### src/rtl/serial_alu_pkg.sv
// Shared types and sizing helpers for the bit-serial ALU engines.
package serial_alu_pkg;

  typedef enum logic [1:0] {S_IDLE, S_RUN, S_DONE} state_t;

  // Bit-counter width; never narrower than one bit.
  function automatic int cnt_w(input int w);
    return (w <= 2) ? 1 : $clog2(w);
  endfunction

endpackage

### src/rtl/piso_shift_reg.sv
// Parallel-in / serial-out shift register, LSB presented first.
module piso_shift_reg #(
  parameter int WIDTH = 64
) (
  input  logic             clk,
  input  logic             reset_n,
  input  logic             load,
  input  logic             shift,
  input  logic [WIDTH-1:0] d,
  output logic             sout
);

  logic [WIDTH-1:0] q;

  always_ff @(posedge clk or negedge reset_n) begin
    if (!reset_n)   q <= '0;
    else if (load)  q <= d;
    else if (shift) q <= {1'b0, q[WIDTH-1:1]};
  end

  assign sout = q[0];

endmodule

### src/rtl/serial_addsub.sv
// Bit-serial WIDTH-bit add/subtract with NZCV flags, one bit per clock.
// Optional carry-in port enabled by defining SERIAL_ADDSUB_CIN_EN.
module serial_addsub
  import serial_alu_pkg::*;
#(
  parameter int WIDTH = 64
) (
  input  logic             clk,
  input  logic             reset_n,
  input  logic             start_valid,
  output logic             start_ready,
  input  logic [WIDTH-1:0] a,
  input  logic [WIDTH-1:0] b,
  input  logic             sub,
`ifdef SERIAL_ADDSUB_CIN_EN
  input  logic             cin,
`endif
  output logic             result_valid,
  input  logic             result_ready,
  output logic [WIDTH-1:0] result,
  output logic             flag_n,
  output logic             flag_z,
  output logic             flag_c,
  output logic             flag_v,
  output logic             busy
);

  localparam int CNT_W = cnt_w(WIDTH);

  state_t           state, state_nxt;
  logic [CNT_W-1:0] count;
  logic             carry, carry_msb, zero_acc;
  logic [WIDTH-1:0] res_sh;
  logic             a_bit, b_bit, s, cout;
  logic             accept, running, done, last, cin_init;

  assign accept  = start_valid && (state == S_IDLE);
  assign running = (state == S_RUN);
  assign done    = (state == S_DONE);
  assign last    = (count == CNT_W'(WIDTH - 1));

`ifdef SERIAL_ADDSUB_CIN_EN
  assign cin_init = cin;
`else
  assign cin_init = sub;
`endif

  piso_shift_reg #(.WIDTH(WIDTH)) u_a_sh (
    .clk(clk), .reset_n(reset_n), .load(accept), .shift(running),
    .d(a), .sout(a_bit)
  );

  // B is inverted at load so subtraction is A + ~B + 1 through the same cell.
  piso_shift_reg #(.WIDTH(WIDTH)) u_b_sh (
    .clk(clk), .reset_n(reset_n), .load(accept), .shift(running),
    .d(b ^ {WIDTH{sub}}), .sout(b_bit)
  );

  assign s    = a_bit ^ b_bit ^ carry;
  assign cout = (a_bit & b_bit) | (a_bit & carry) | (b_bit & carry);

  always_ff @(posedge clk or negedge reset_n) begin
    if (!reset_n) begin
      state     <= S_IDLE;
      count     <= '0;
      carry     <= 1'b0;
      carry_msb <= 1'b0;
      zero_acc  <= 1'b0;
      res_sh    <= '0;
    end else begin
      state <= state_nxt;
      if (accept) begin
        count     <= '0;
        carry     <= cin_init;
        carry_msb <= 1'b0;
        zero_acc  <= 1'b1;
        res_sh    <= '0;
      end else if (running) begin
        carry    <= cout;
        res_sh   <= {s, res_sh[WIDTH-1:1]};
        zero_acc <= zero_acc & ~s;
        if (last) carry_msb <= carry;
        else      count     <= count + 1'b1;
      end
    end
  end

  always_comb begin
    state_nxt = state;
    case (state)
      S_IDLE: if (start_valid)  state_nxt = S_RUN;
      S_RUN:  if (last)         state_nxt = S_DONE;
      S_DONE: if (result_ready) state_nxt = S_IDLE;
      default:                  state_nxt = S_IDLE;
    endcase
  end

  // Outputs are gated so nothing leaks from the shift chain outside DONE.
  assign start_ready  = (state == S_IDLE);
  assign busy         = !start_ready;
  assign result_valid = done;
  assign result       = done ? res_sh : '0;
  assign flag_n       = done & res_sh[WIDTH-1];
  assign flag_z       = done & zero_acc;
  assign flag_c       = done & carry;
  assign flag_v       = done & (carry_msb ^ carry);

endmodule
### config.mk
export PLATFORM = ihp-sg13g2
export DESIGN_NAME = serial_addsub
export DESIGN_NICKNAME = d
export VERILOG_FILES = /design/src/rtl/serial_alu_pkg.sv /design/src/rtl/piso_shift_reg.sv /design/src/rtl/serial_addsub.sv
export SDC_FILE = /design/constraint.sdc
export NUM_CORES = 1
export LEC_CHECK = 0
export BUFFER_PORTS_ARGS = -buffer_cell sg13g2_buf_2
export CORE_MARGIN = 25
export CORE_UTILIZATION = 35
export DETAILED_ROUTE_END_ITERATION = 12
export GPL_ROUTABILITY_DRIVEN = 0
export GPL_TIMING_DRIVEN = 0
export HOLD_SLACK_MARGIN = 0.12
export MAX_ROUTING_LAYER = Metal4
export SLEW_MARGIN = 15
export SYNTH_ARGS = -nofsm -noshare
export SYNTH_HDL_FRONTEND = slang
export SYNTH_SLANG_ARGS = --single-unit
export TNS_END_PERCENT = 1
### constraint.sdc
create_clock -name clk -period 1.3 [get_ports clk]
set_clock_uncertainty 0.15 [all_clocks]
set_input_delay 0.195 -clock clk [delete_from_list [all_inputs] [get_ports clk]]
set_output_delay 0.195 -clock clk [all_outputs]
set_load 0.01 [all_outputs]
==> Word level (Yosys, flattened, before mapping) <==
Index checks and enable logic that the tools add are counted.
{ "totals": {"memories": 0, "input_bits": 133, "rom_bits": 0, "output_inout_bits": 71, "latch_bits": 0, "ff_bits": 203, "mem_bits_rw": 0} }
{ "classes": {"reduce_logical": 8, "n_shift": 0, "n_eq_ne": 7, "add_sub_neg": 1, "mux": 21, "div_mod_pow": 0, "n_lt_le_gt_ge": 0, "n_mul": 0, "bitwise": 15} }
{ "op_table": {"columns": ["cell", "n"], "rows": [
  ["64-bit two-way mux", 7],
  ["64-bit bitwise XOR", 1],
  ["6-bit two-way mux", 3],
  ["1-bit bitwise AND", 8],
  ["1-bit two-way mux", 7],
  ["6-bit by 1-bit adder with 6-bit output (second input constant)", 1],
  ["6-bit == test (second input constant)", 1],
  ["2-bit two-way mux", 3],
  ["2-bit inequality test (second input constant)", 3],
  ["2-bit one-hot mux with 3 select lines", 1],
  ["2-bit AND reduction", 2],
  ["2-bit nonzero test", 2],
  ["3-bit AND reduction", 1],
  ["1-bit bitwise XOR", 3],
  ["2-bit by 1-bit == test with 1-bit output (second input constant)", 1],
  ["2-bit == test (second input constant)", 1],
  ["2-bit logical NOT", 1],
  ["2-bit by 1-bit inequality test with 1-bit output (second input constant)", 1],
  ["1-bit bitwise OR", 2],
  ["1-bit logical AND", 1],
  ["1-bit logical NOT", 1],
  ["1-bit inverter", 1]
]} }

==> Longest topological paths before layout <==
Gate-level depths: netlist of the first run.
{ "depth": {"word_depth": 6, "depth_mapped": 7} }

==> By module <==
Synthesis of the first run repeated with hierarchy kept, for this count alone.
{ "hier_totals": {"cells_unflattened": 904, "area_unflattened_um2": 19232.5} }
{ "modules_own_cells": {"columns": ["module", "area_each_um2", "n_inst", "cells_each"], "rows": [
  ["piso_shift_reg", 5911.3, 2, 207],
  ["serial_addsub", 7409.9, 1, 490]
]} }

==> Worst setup path before layout of the first run <==
OpenSTA, ideal clock, no wires.
{ "synth_timing": {"path_type": "register to register", "start": "reg state[0]", "end": "reg u_b_sh.q[10]", "required_time_ps": 1012, "arrival_time_ps": 784, "path_slack_ps": 228, "path_stages_with_launch": 8, "synth_period_minus_slack_ps": 1072, "setup_ps": 138, "path_cell_list": "dfrbpq_1 buf_8 nor2_1 buf_4 or2_1 buf_8 buf_8 a221oi_1"} }
{ "synth_between": {"elab_chain_len": 3} }
{ "synth_rtl": {"columns": ["item", "line", "text"], "rows": [
  ["from (decl)", "serial_addsub.sv:30", "state_t state, state_nxt;"],
  ["from (signal assigned)", "serial_addsub.sv:71", "state <= state_nxt;"],
  ["2-bit logical NOT", "serial_addsub.sv:37", "assign accept = start_valid && (state == S_IDLE);"],
  ["1-bit logical AND", "serial_addsub.sv:37", null],
  ["64-bit two-way mux / 2-bit nonzero test (equally long branches)", null, null],
  ["to (signal assigned)", "piso_shift_reg.sv:18", "else if (shift) q <= {1'b0, q[WIDTH-1:1]};"],
  ["to (decl)", "piso_shift_reg.sv:13", "logic [WIDTH-1:0] q;"]
]} }
Parallel ways exist; a longest one is shown, timed or not.
A chain may end at the register's enable or synchronous reset.

==> Worst setup path after layout of the first run <==
{ "layout_timing": {"start": "reg state[0]", "end": "out result[12]"} }
{ "layout_between": {"elab_chain_len": 2} }
{ "layout_rtl": {"columns": ["item", "line", "text"], "rows": [
  ["2-bit == test", "serial_addsub.sv:39", "assign done = (state == S_DONE);"],
  ["64-bit two-way mux", "serial_addsub.sv:102", "assign result = done ? res_sh : '0;"],
  ["to (decl)", "serial_addsub.sv:20", "output logic [WIDTH-1:0] result,"]
]} }
Every way passes these cells.

==> results of run 1 <==
worst min-delay path by stage:
stage                       startpoint  depth (start not counted)           end
final                       res_sh[39]                          2    res_sh[38]
after global routing      u_a_sh.q[59]                          2  u_a_sh.q[59]
after CTS                  u_a_sh.q[8]                          2   u_a_sh.q[8]
after detailed placement  u_a_sh.q[37]                          2  u_a_sh.q[37]
after global placement      res_sh[63]                          2    res_sh[62]
after floorplan             res_sh[63]                          2    res_sh[62]
per-stage QoR:
step | worst slack [ns] | util [%] | cell area, sq um | cells | total power, mW
after detailed placement | -0.682 | 41.0 | 21300 | 1406 | 18.2
after global placement | -1.88 | 39.1 | 20400 | 1275 | 17.7
after CTS | -0.299 | 49.4 | 25700 | 1578 | 24.2
after floorplan | 0.228 | - | 18500 | 1073 | 16.3
after global routing | -0.301 | 50.3 | 26200 | 1586 | 25.6
final | -0.206 | 50.3 | 26200 | 1586 | 24.4
final cells by class:
class / count / area [sq um] / area share, %
Sequential cell: 203 / 9950 / 38.0
Timing Repair Buffer: 479 / 6030 / 23.0
Clock buffer: 34 / 1430 / 5.47
Buffer: 106 / 1450 / 5.54
Multi-Input combinational cell: 691 / 6910 / 26.4
Inverter: 73 / 415 / 1.59
flip-flops by register name (all words and copies together) (netlist names):
| signal | cells |
|---|---|
| res_sh | 64 |
| u_a_sh.q | 64 |
| u_b_sh.q | 64 |
| count | 6 |
| state | 2 |
| carry | 1 |
| carry_msb | 1 |
| zero_acc | 1 |
cells in the final DEF, fill, tap and decap left out, types with 14 or more instances in the layout:
cell type / n
a221oi_1: 68
buf_16: 44
buf_8: 57
buf_4: 17
buf_2: 267
dfrbpq_1: 202
nor3_1: 57
nand2_1: 131
dlygate4sd3_1: 133
inv_1: 71
xnor2_1: 66
buf_1: 101
and2_1: 64
nor2_1: 14
a22oi_1: 64
o21ai_1: 193
tightest hold or removal path: stages, from the launching register on:
cell      delay (ns)
dfrbpq_1        0.18
nand2_1         0.04
o21ai_1         0.04
report_power, final:
| group | internal, mW | switching [mW] |
|---|---|---|
| Clock | 3.50 | 1.86 |
| Sequential | 12.1 | 1.02 |
| Combinational | 2.96 | 2.95 |
| Total | 18.6 | 5.84 |
logic make-up (layout without fill, tap and decap cells):
group	Yosys count	after routing	share of synthesized area, %
simple gates	288	288	12.8
compound gates	334	334	19.0
xor+xnor	67	67	5.25
mux	2	2	0.196
buf+inv	179	692	9.15
flops	203	203	53.7
what timing repair did:
item                                    CTS  global route
hold buffers                            133             0
endpoints found under the setup margin  287           285
endpoints found under the hold margin   129             0
resized for setup                       121            67
setup buffers                             5             5
pin swaps                                50            33
routing by layer:
metal | global-route usage (%) | vias to the layer above | wire length [um]
Metal5 | - | - | 0
Metal4 | 0.209 | 0 | 1600
Metal2 | 20.2 | 4523 | 26500
Metal1 | - | 4928 | -
Metal3 | 12.1 | 242 | 20900
==> results.json, run 1 <==
{
  "grt_pass1_vias": 9968,
  "antenna_found_initial": 0,
  "yosys.area.top_type_share_pct": 53.7,
  "crit_top_cell": "buf_16",
  "netlist_area_sq_um": 18500,
  "fin_crit_sh_pct": 116,
  "reg2reg_depth": 11,
  "dp_hpwl_um": 35600,
  "avgRoutedWirePerCell_um": 30.9,
  "cellLeakagePower_nw": 1870,
  "critPathLaunch": "state[0]",
  "drc_errors": 0,
  "core-area_sq_um": 52000,
  "yosysWarnings": 1,
  "r2r_slack_ns": -0.20,
  "drive_gt1_share_pct": 25.0,
  "cap_violations": 0,
  "ys_types": 29,
  "diodes": 0,
  "fin_tns_setup_ns": -19.38,
  "crit_slowest_cell": "dfrbpq_1",
  "path_delay_family": "buffers and inverters",
  "cts_tree": "built",
  "design.die.area_sq_um": 78400,
  "r2r_start": "state[0]",
  "grt_max_degree": 11,
  "path_cells": "buf_8, inv_8, nand2_2, inv_4, buf_16, buf_16, buf_16, buf_16, and2_1, buf_2",
  "slew_headroom_pct": 89.4,
  "vdd_drop_max_uv": 25600,
  "max_stage_delay_ns": 0.18,
  "cp-end-kind": "output pin",
  "num_rows": 60,
  "rsz0062_at_grt": "yes",
  "drt-pass1-iter-count": 5,
  "critPathMaxFanout": 8,
  "crit_type": "flop to output pin",
  "root_buffer": "buf_8",
  "worst_slew_pin_slew_ns": 0.266,
  "max_freq_ghz": 0.664,
  "vias_per_cell": 6.11,
  "synth_common_cells": "dfrbpq_1, o21ai_1, nand2_1",
  "failed_checks": "setup timing",
  "netlist_instances": 1073,
  "drv_slew": 0,
  "finalSetupViolations": 157,
  "synth-main-ff-cell": "dfrbpq_1",
  "grt_overflow_total": 0,
  "startpoint_type": "flop",
  "numPortBuffers": 202,
  "clock_latency_ns": 0.30,
  "die_h_um": 280,
  "nets": 1718,
  "path_clk_slew_ns": 0.03,
  "worst-path-buf-inv": 8,
  "die_w_um": 280,
  "track_usage_pct": 10.9,
  "via_count": 9693,
  "n_fill_cell": 2824,
  "crit_required_ns": 0.95,
  "seq_area_frac_synth_pct": 53.7,
  "fin_ws_ns": -0.206,
  "wl_um": 49000,
  "min_period_ns": 1.51,
  "syn-num-nets": 1206,
  "timing.rr.end": "u_b_sh.q[26]",
  "antenna_left": 0,
  "ys_ff_latch": 203,
  "nWellTaps": 0,
  "htreeDepth": 2,
  "io_pins": 204,
  "cp.arrival_ns": 1.16,
  "clockBufferDepth": 3,
  "start_util_pct": 35.6,
  "cp-endpoint": "result[12]",
  "hold_violations": 0,
  "worst-path-stages": 10,
  "drv_fanout": 0,
  "power_density_nw_per_um2": 933,
  "clock-sinks": 203,
  "area_growth_pct": 41.3,
  "status": "finished, violations left",
  "grt_pass1_wl_um": 72500,
  "avgSynthCellArea_sq_um": 17.3,
  "netlist.top_cell.by_area": "dfrbpq_1",
  "yosysMostFrequentCell": "dfrbpq_1",
  "drtIter0Drc": 571,
  "synth_area_leaders": "dfrbpq_1, o21ai_1, a221oi_1, xnor2_1, nand2_1",
  "whs_ns": 0.142,
  "hp-class": "flop to flop",
  "cts_buffers": 31
}
Power figures use the tool's default switching activity.
==> run 2: changes to the inputs <==
--- a/config.mk
+++ b/config.mk
@@ -7,12 +7,14 @@
 export LEC_CHECK = 0
 export BUFFER_PORTS_ARGS = -buffer_cell sg13g2_buf_2
 export CORE_MARGIN = 25
-export CORE_UTILIZATION = 35
+export CORE_UTILIZATION = 50
 export DETAILED_ROUTE_END_ITERATION = 12
 export GPL_ROUTABILITY_DRIVEN = 0
 export GPL_TIMING_DRIVEN = 0
 export HOLD_SLACK_MARGIN = 0.12
 export MAX_ROUTING_LAYER = Metal4
+export PLACE_DENSITY = 0.74
+export SETUP_SLACK_MARGIN = 0.1
 export SLEW_MARGIN = 15
 export SYNTH_ARGS = -nofsm -noshare
 export SYNTH_HDL_FRONTEND = slang
==> run 2 against run 1 <==
Setup slack lost 0.073 ns. Clock power is essentially flat. Final cell count is the same. Power grew 1.8%. Largest cell class unchanged. The run still ends with setup timing unresolved. Register-to-register slack lost 0.05 ns. Critical endpoint is now result[4]. Sequential power is essentially flat. Sequential cell count is the same. Fmax shrank 4.6%. Non-clock buffer count is the same.
==> results.json, run 2 (synthesis gave the netlist of run 1 again) <==
{
  "start_util_pct": 51.1,
  "timing.rr.end": "u_b_sh.q[32]",
  "max_freq_ghz": 0.633,
  "final_core_util_pct": 72.8,
  "track_usage_pct": 15.0,
  "die_h_um": 242,
  "finalSetupViolations": 181,
  "place_inst": 1409,
  "grt_max_degree": 11,
  "layout.cells.non_filler": 1586,
  "numPortBuffers": 202,
  "drt-pass1-iter-count": 5,
  "path_cells": "buf_8, inv_8, buf_8, nand2_2, inv_4, buf_16, buf_16, buf_1, and2_1, buf_2",
  "pre_cts_ws_ns": -0.620,
  "power_density_nw_per_um2": 942,
  "root_buffer": "buf_8",
  "path_delay_family": "buffers and inverters",
  "r2r_slack_ns": -0.25,
  "final_cell_mix": "buf_2, dfrbpq_1, o21ai_1",
  "status": "finished, violations left",
  "io_pins": 204,
  "die_w_um": 242,
  "r2r_start": "state[0]",
  "drv_slew": 0,
  "cap_violations": 0,
  "rsz0062_at_grt": "yes",
  "max_stage_delay_ns": 0.18,
  "drv_fanout": 0,
  "area_growth_pct": 42.6,
  "fin_tns_setup_ns": -23.87,
  "cts_buffers": 31,
  "grt_pass1_wl_um": 74600,
  "failed_checks": "setup timing",
  "startpoint_type": "flop",
  "reg_top3": "res_sh (64), u_a_sh.q (64), u_b_sh.q (64)",
  "crit_slowest_cell": "dfrbpq_1",
  "nWellTaps": 0,
  "grt_overflow_total": 0,
  "fin_ws_ns": -0.279,
  "hold_start": "res_sh[55]",
  "via_count": 10331,
  "wl_um": 50300,
  "cp-endpoint": "result[4]",
  "htreeDepth": 2,
  "cp.arrival_ns": 1.23,
  "slew_headroom_pct": 88.1,
  "cp-end-kind": "output pin",
  "cellLeakagePower_nw": 911,
  "clock-sinks": 203,
  "hold_violations": 0,
  "clockBufferDepth": 3,
  "fin_crit_sh_pct": 121,
  "clock_latency_ns": 0.30,
  "antenna_left": 0,
  "dpl_cell_area_sq_um": 21300,
  "final_common_cell": "buf_2",
  "drive_gt1_share_pct": 25.0,
  "design.die.area_sq_um": 58800,
  "path_clk_slew_ns": 0.03,
  "critPathLaunch": "state[0]",
  "grt_pass1_vias": 10235,
  "cts_tree": "built",
  "core-area_sq_um": 36300,
  "num_rows": 50,
  "worst-path-stages": 10,
  "vdd_drop_max_uv": 16300,
  "finalInstanceArea_sq_um": 26400,
  "vias_per_cell": 6.51,
  "drtIter0Drc": 951,
  "crit_required_ns": 0.95,
  "diodes": 0,
  "critPathMaxFanout": 5,
  "avgRoutedWirePerCell_um": 31.7,
  "power_mw": 24.9,
  "hp-class": "flop to flop",
  "worst-path-buf-inv": 8,
  "whs_ns": 0.142,
  "reg2reg_depth": 11,
  "nets": 1718,
  "worst_slew_pin_slew_ns": 0.298,
  "drc_errors": 0,
  "dp_hpwl_um": 33900,
  "crit_type": "flop to output pin",
  "antenna_found_initial": 0,
  "min_period_ns": 1.58
}
==> run 2: cell types whose count changed in the layout (fill, tap and decap cells not counted) <==
cell | previous run | this run
a21oi_1 | 9 | 8
a21oi_2 | 0 | 1
and2_1 | 64 | 65
and2_2 | 2 | 1
buf_16 | 44 | 47
buf_2 | 267 | 255
buf_4 | 17 | 20
buf_8 | 57 | 64
dfrbpq_1 | 202 | 203
dfrbpq_2 | 1 | 0
dlygate4sd3_1 | 133 | 132
nor3_1 | 57 | 56
nor3_2 | 1 | 2
==> run 2: layer usage <==
| layer | track usage [%] | wire, um | vias to the layer above |
|---|---|---|---|
| Metal1 | - | - | 4925 |
| Metal3 | 15.4 | 20200 | 526 |
| Metal2 | 28.8 | 26600 | 4880 |
| Metal5 | - | 0 | - |
| Metal4 | 0.832 | 3430 | 0 |
==> run 2: layout make-up <==
cell class,instances,area (sq um)
Sequential cell,203,9940
Fill cell,1445,9870
Multi-Input combinational cell,691,6920
Timing Repair Buffer,479,6200
Buffer,106,1500
Clock buffer,34,1430
Inverter,73,415
==> run 2: worst reg2reg max path, delay by kind of cell (launching register included) <==
| kind | cells | stage delay (ns) |
|---|---|---|
| AND/OR/NAND/NOR | 2 | 0.16 |
| buffers and inverters | 8 | 0.68 |
| AO/OA/AOI/OAI | 1 | 0.19 |
| flip-flops | 1 | 0.19 |
==> run 2: power breakdown <==
group / internal, mW / switching, mW / total [mW]
registers: 12.1 / 1.05 / 13.2
clock network: 3.50 / 1.85 / 5.36
logic: 3.19 / 3.15 / 6.34
==> run 2: worst min path at each step <==
| stage | to | slack (ns) | cells past startpoint |
|---|---|---|---|
| after global routing | res_sh[54] | 0.15 | 2 |
| after detailed placement | res_sh[62] | 0.13 | 2 |
| after CTS | res_sh[62] | 0.14 | 2 |
| after global placement | res_sh[62] | 0.13 | 2 |
| after floorplan | res_sh[62] | 0.11 | 2 |
| final | res_sh[54] | 0.14 | 2 |
==> run 2: timing repair <==
action,CTS,global route
endpoints found under the setup margin,298,287
hold buffers,132,0
setup buffers,6,4
pin swaps,64,23
hold endpoints to repair,129,0
gates resized for setup,171,44
==> run 3: changes to the inputs <==
--- a/config.mk
+++ b/config.mk
@@ -7,14 +7,15 @@
 export LEC_CHECK = 0
 export BUFFER_PORTS_ARGS = -buffer_cell sg13g2_buf_2
 export CORE_MARGIN = 25
-export CORE_UTILIZATION = 50
+export CORE_UTILIZATION = 56
 export DETAILED_ROUTE_END_ITERATION = 12
 export GPL_ROUTABILITY_DRIVEN = 0
 export GPL_TIMING_DRIVEN = 0
 export HOLD_SLACK_MARGIN = 0.12
 export MAX_ROUTING_LAYER = Metal4
-export PLACE_DENSITY = 0.74
+export PLACE_DENSITY = 0.82
 export SETUP_SLACK_MARGIN = 0.1
+export SKIP_LAST_GASP = 1
 export SLEW_MARGIN = 15
 export SYNTH_ARGS = -nofsm -noshare
 export SYNTH_HDL_FRONTEND = slang
==> run 3 against run 2 <==
Critical endpoint is now result[6]. Utilization grew 6.7 points. Sequential cell count unchanged. Critical path depth did not move. Largest cell class unchanged. The flow still finishes with violations (setup timing). Final cell count increased by 0.25%.
==> results.json, run 3 (synthesis gave the netlist of run 1 again) <==
{
  "grt_overflow_total": 0,
  "r2r_slack_ns": -0.23,
  "reg_top3": "res_sh (64), u_a_sh.q (64), u_b_sh.q (64)",
  "area_growth_pct": 38.3,
  "hold_violations": 0,
  "nWellTaps": 0,
  "top_layer": "Metal4",
  "whs_ns": 0.142,
  "wl_metal3_um": 20000,
  "layout.cells.non_filler": 1590,
  "drtIter0Drc": 903,
  "final_common_cell": "buf_2",
  "drt-metal2-wl_um": 27100,
  "antenna_found_initial": 0,
  "final_core_util_pct": 79.5,
  "status": "finished, violations left",
  "cts_tree": "built",
  "die_w_um": 232,
  "antenna_left": 0,
  "nets": 1722,
  "io_pins": 204,
  "place_inst": 1408,
  "crit_type": "flop to output pin",
  "min_period_ns": 1.55,
  "crit_required_ns": 0.95,
  "vias_per_cell": 6.61,
  "path_delay_family": "buffers and inverters",
  "startpoint_type": "flop",
  "power_density_nw_per_um2": 950,
  "slew_headroom_pct": 88.9,
  "drive_gt1_share_pct": 21.3,
  "numPortBuffers": 202,
  "dp_hpwl_um": 33700,
  "die_h_um": 232,
  "via_count": 10507,
  "path_clk_slew_ns": 0.03,
  "drc_errors": 0,
  "grt_pass1_vias": 10438,
  "cap_violations": 0,
  "avgRoutedWirePerCell_um": 32.3,
  "clock-sinks": 203,
  "wl_um": 51300,
  "max_freq_ghz": 0.644,
  "max_stage_delay_ns": 0.18,
  "final_cell_mix": "buf_2, dfrbpq_1, o21ai_1",
  "cp-end-kind": "output pin",
  "fin_crit_sh_pct": 119,
  "failed_checks": "setup timing",
  "hp-class": "flop to flop",
  "worst_slew_pin_slew_ns": 0.277,
  "fin_ws_ns": -0.253,
  "cp.arrival_ns": 1.21,
  "worst-path-buf-inv": 8,
  "drv_fanout": 0,
  "cellLeakagePower_nw": 687,
  "crit_top_cell": "buf_16",
  "cts_buffers": 31,
  "grt_pass1_wl_um": 76400,
  "finalSetupViolations": 257,
  "dpl_cell_area_sq_um": 21300,
  "power_mw": 24.3,
  "rsz0062_at_grt": "yes",
  "wl_metal4_um": 4190,
  "track_usage_pct": 16.7,
  "vdd_drop_max_uv": 38300,
  "htreeDepth": 2,
  "start_util_pct": 57.5,
  "finalInstanceArea_sq_um": 25600,
  "core-area_sq_um": 32200,
  "clock_latency_ns": 0.30,
  "drv_slew": 0,
  "clockBufferDepth": 3,
  "drt-pass1-iter-count": 4,
  "num_rows": 47,
  "critPathMaxFanout": 8,
  "crit_slowest_cell": "dfrbpq_2",
  "root_buffer": "buf_8",
  "grt_max_degree": 11,
  "path_cells": "buf_8, inv_8, buf_8, nand2_2, inv_4, buf_16, buf_16, buf_16, and2_1, buf_2",
  "diodes": 0,
  "design.die.area_sq_um": 53800
}
## run 3: cell count changes in the layout (fill, tap and decap cells not counted), sizes merged
cell  delta
buf      +4
## run 3: what timing repair did
action,4_1_cts,5_1_grt
hold buffers,132,0
hold endpoints to repair,129,0
setup buffers,9,6
gates resized for setup,44,34
pin swaps,2,3
setup endpoints to repair,270,289
## run 3: path summary, 6_finish.rpt
kind / from / end / cells past startpoint
max reg2reg: state[0] / u_b_sh.q[32] / 10
min in group asynchronous: reset_n / res_sh[60] / 3
min: u_a_sh.q[61] / u_a_sh.q[61] / 2
max: state[0] / result[6] / 10
min reg2reg: u_a_sh.q[61] / u_a_sh.q[61] / 2
max in group asynchronous: reset_n / u_a_sh.q[39] / 6
## run 3: layout make-up
type | instances | area, sq um
Timing Repair Buffer | 483 | 5510
Multi-Input combinational cell | 691 | 6890
Clock buffer | 34 | 1430
Buffer | 106 | 1420
Sequential cell | 203 | 9950
Fill cell | 1137 | 6620
Inverter | 73 | 415
## run 3: metrics by stage
| stage | TNS (ns) | setup WS [ns] |
|---|---|---|
| floorplan | 0 | 0.228 |
| global placement | -342.58 | -1.76 |
| detailed placement | -92.63 | -0.637 |
| CTS | -44.91 | -0.272 |
| global route | -58.36 | -0.341 |
| finish | -39.13 | -0.253 |
## run 3: routing by layer
metal	GRT usage (%)	vias to the layer above
Metal1	-	4933
Metal2	32.4	4976
Metal3	16.6	598
Metal4	0.997	0
Metal5	-	-
## run 3: worst reg2reg max path: cells and delay by family (launching register included)
family / cells / stage delay [ns]
AO/OA/AOI/OAI: 1 / 0.18
flip-flops: 1 / 0.19
AND/OR/NAND/NOR: 2 / 0.17
buffers and inverters: 7 / 0.69
## run 3: report_power, final
group,switching (mW),internal [mW],total (mW)
Sequential,1.08,12.1,13.2
Clock,1.87,3.50,5.37
Combinational,3.12,2.65,5.76
Total,6.06,18.3,24.3
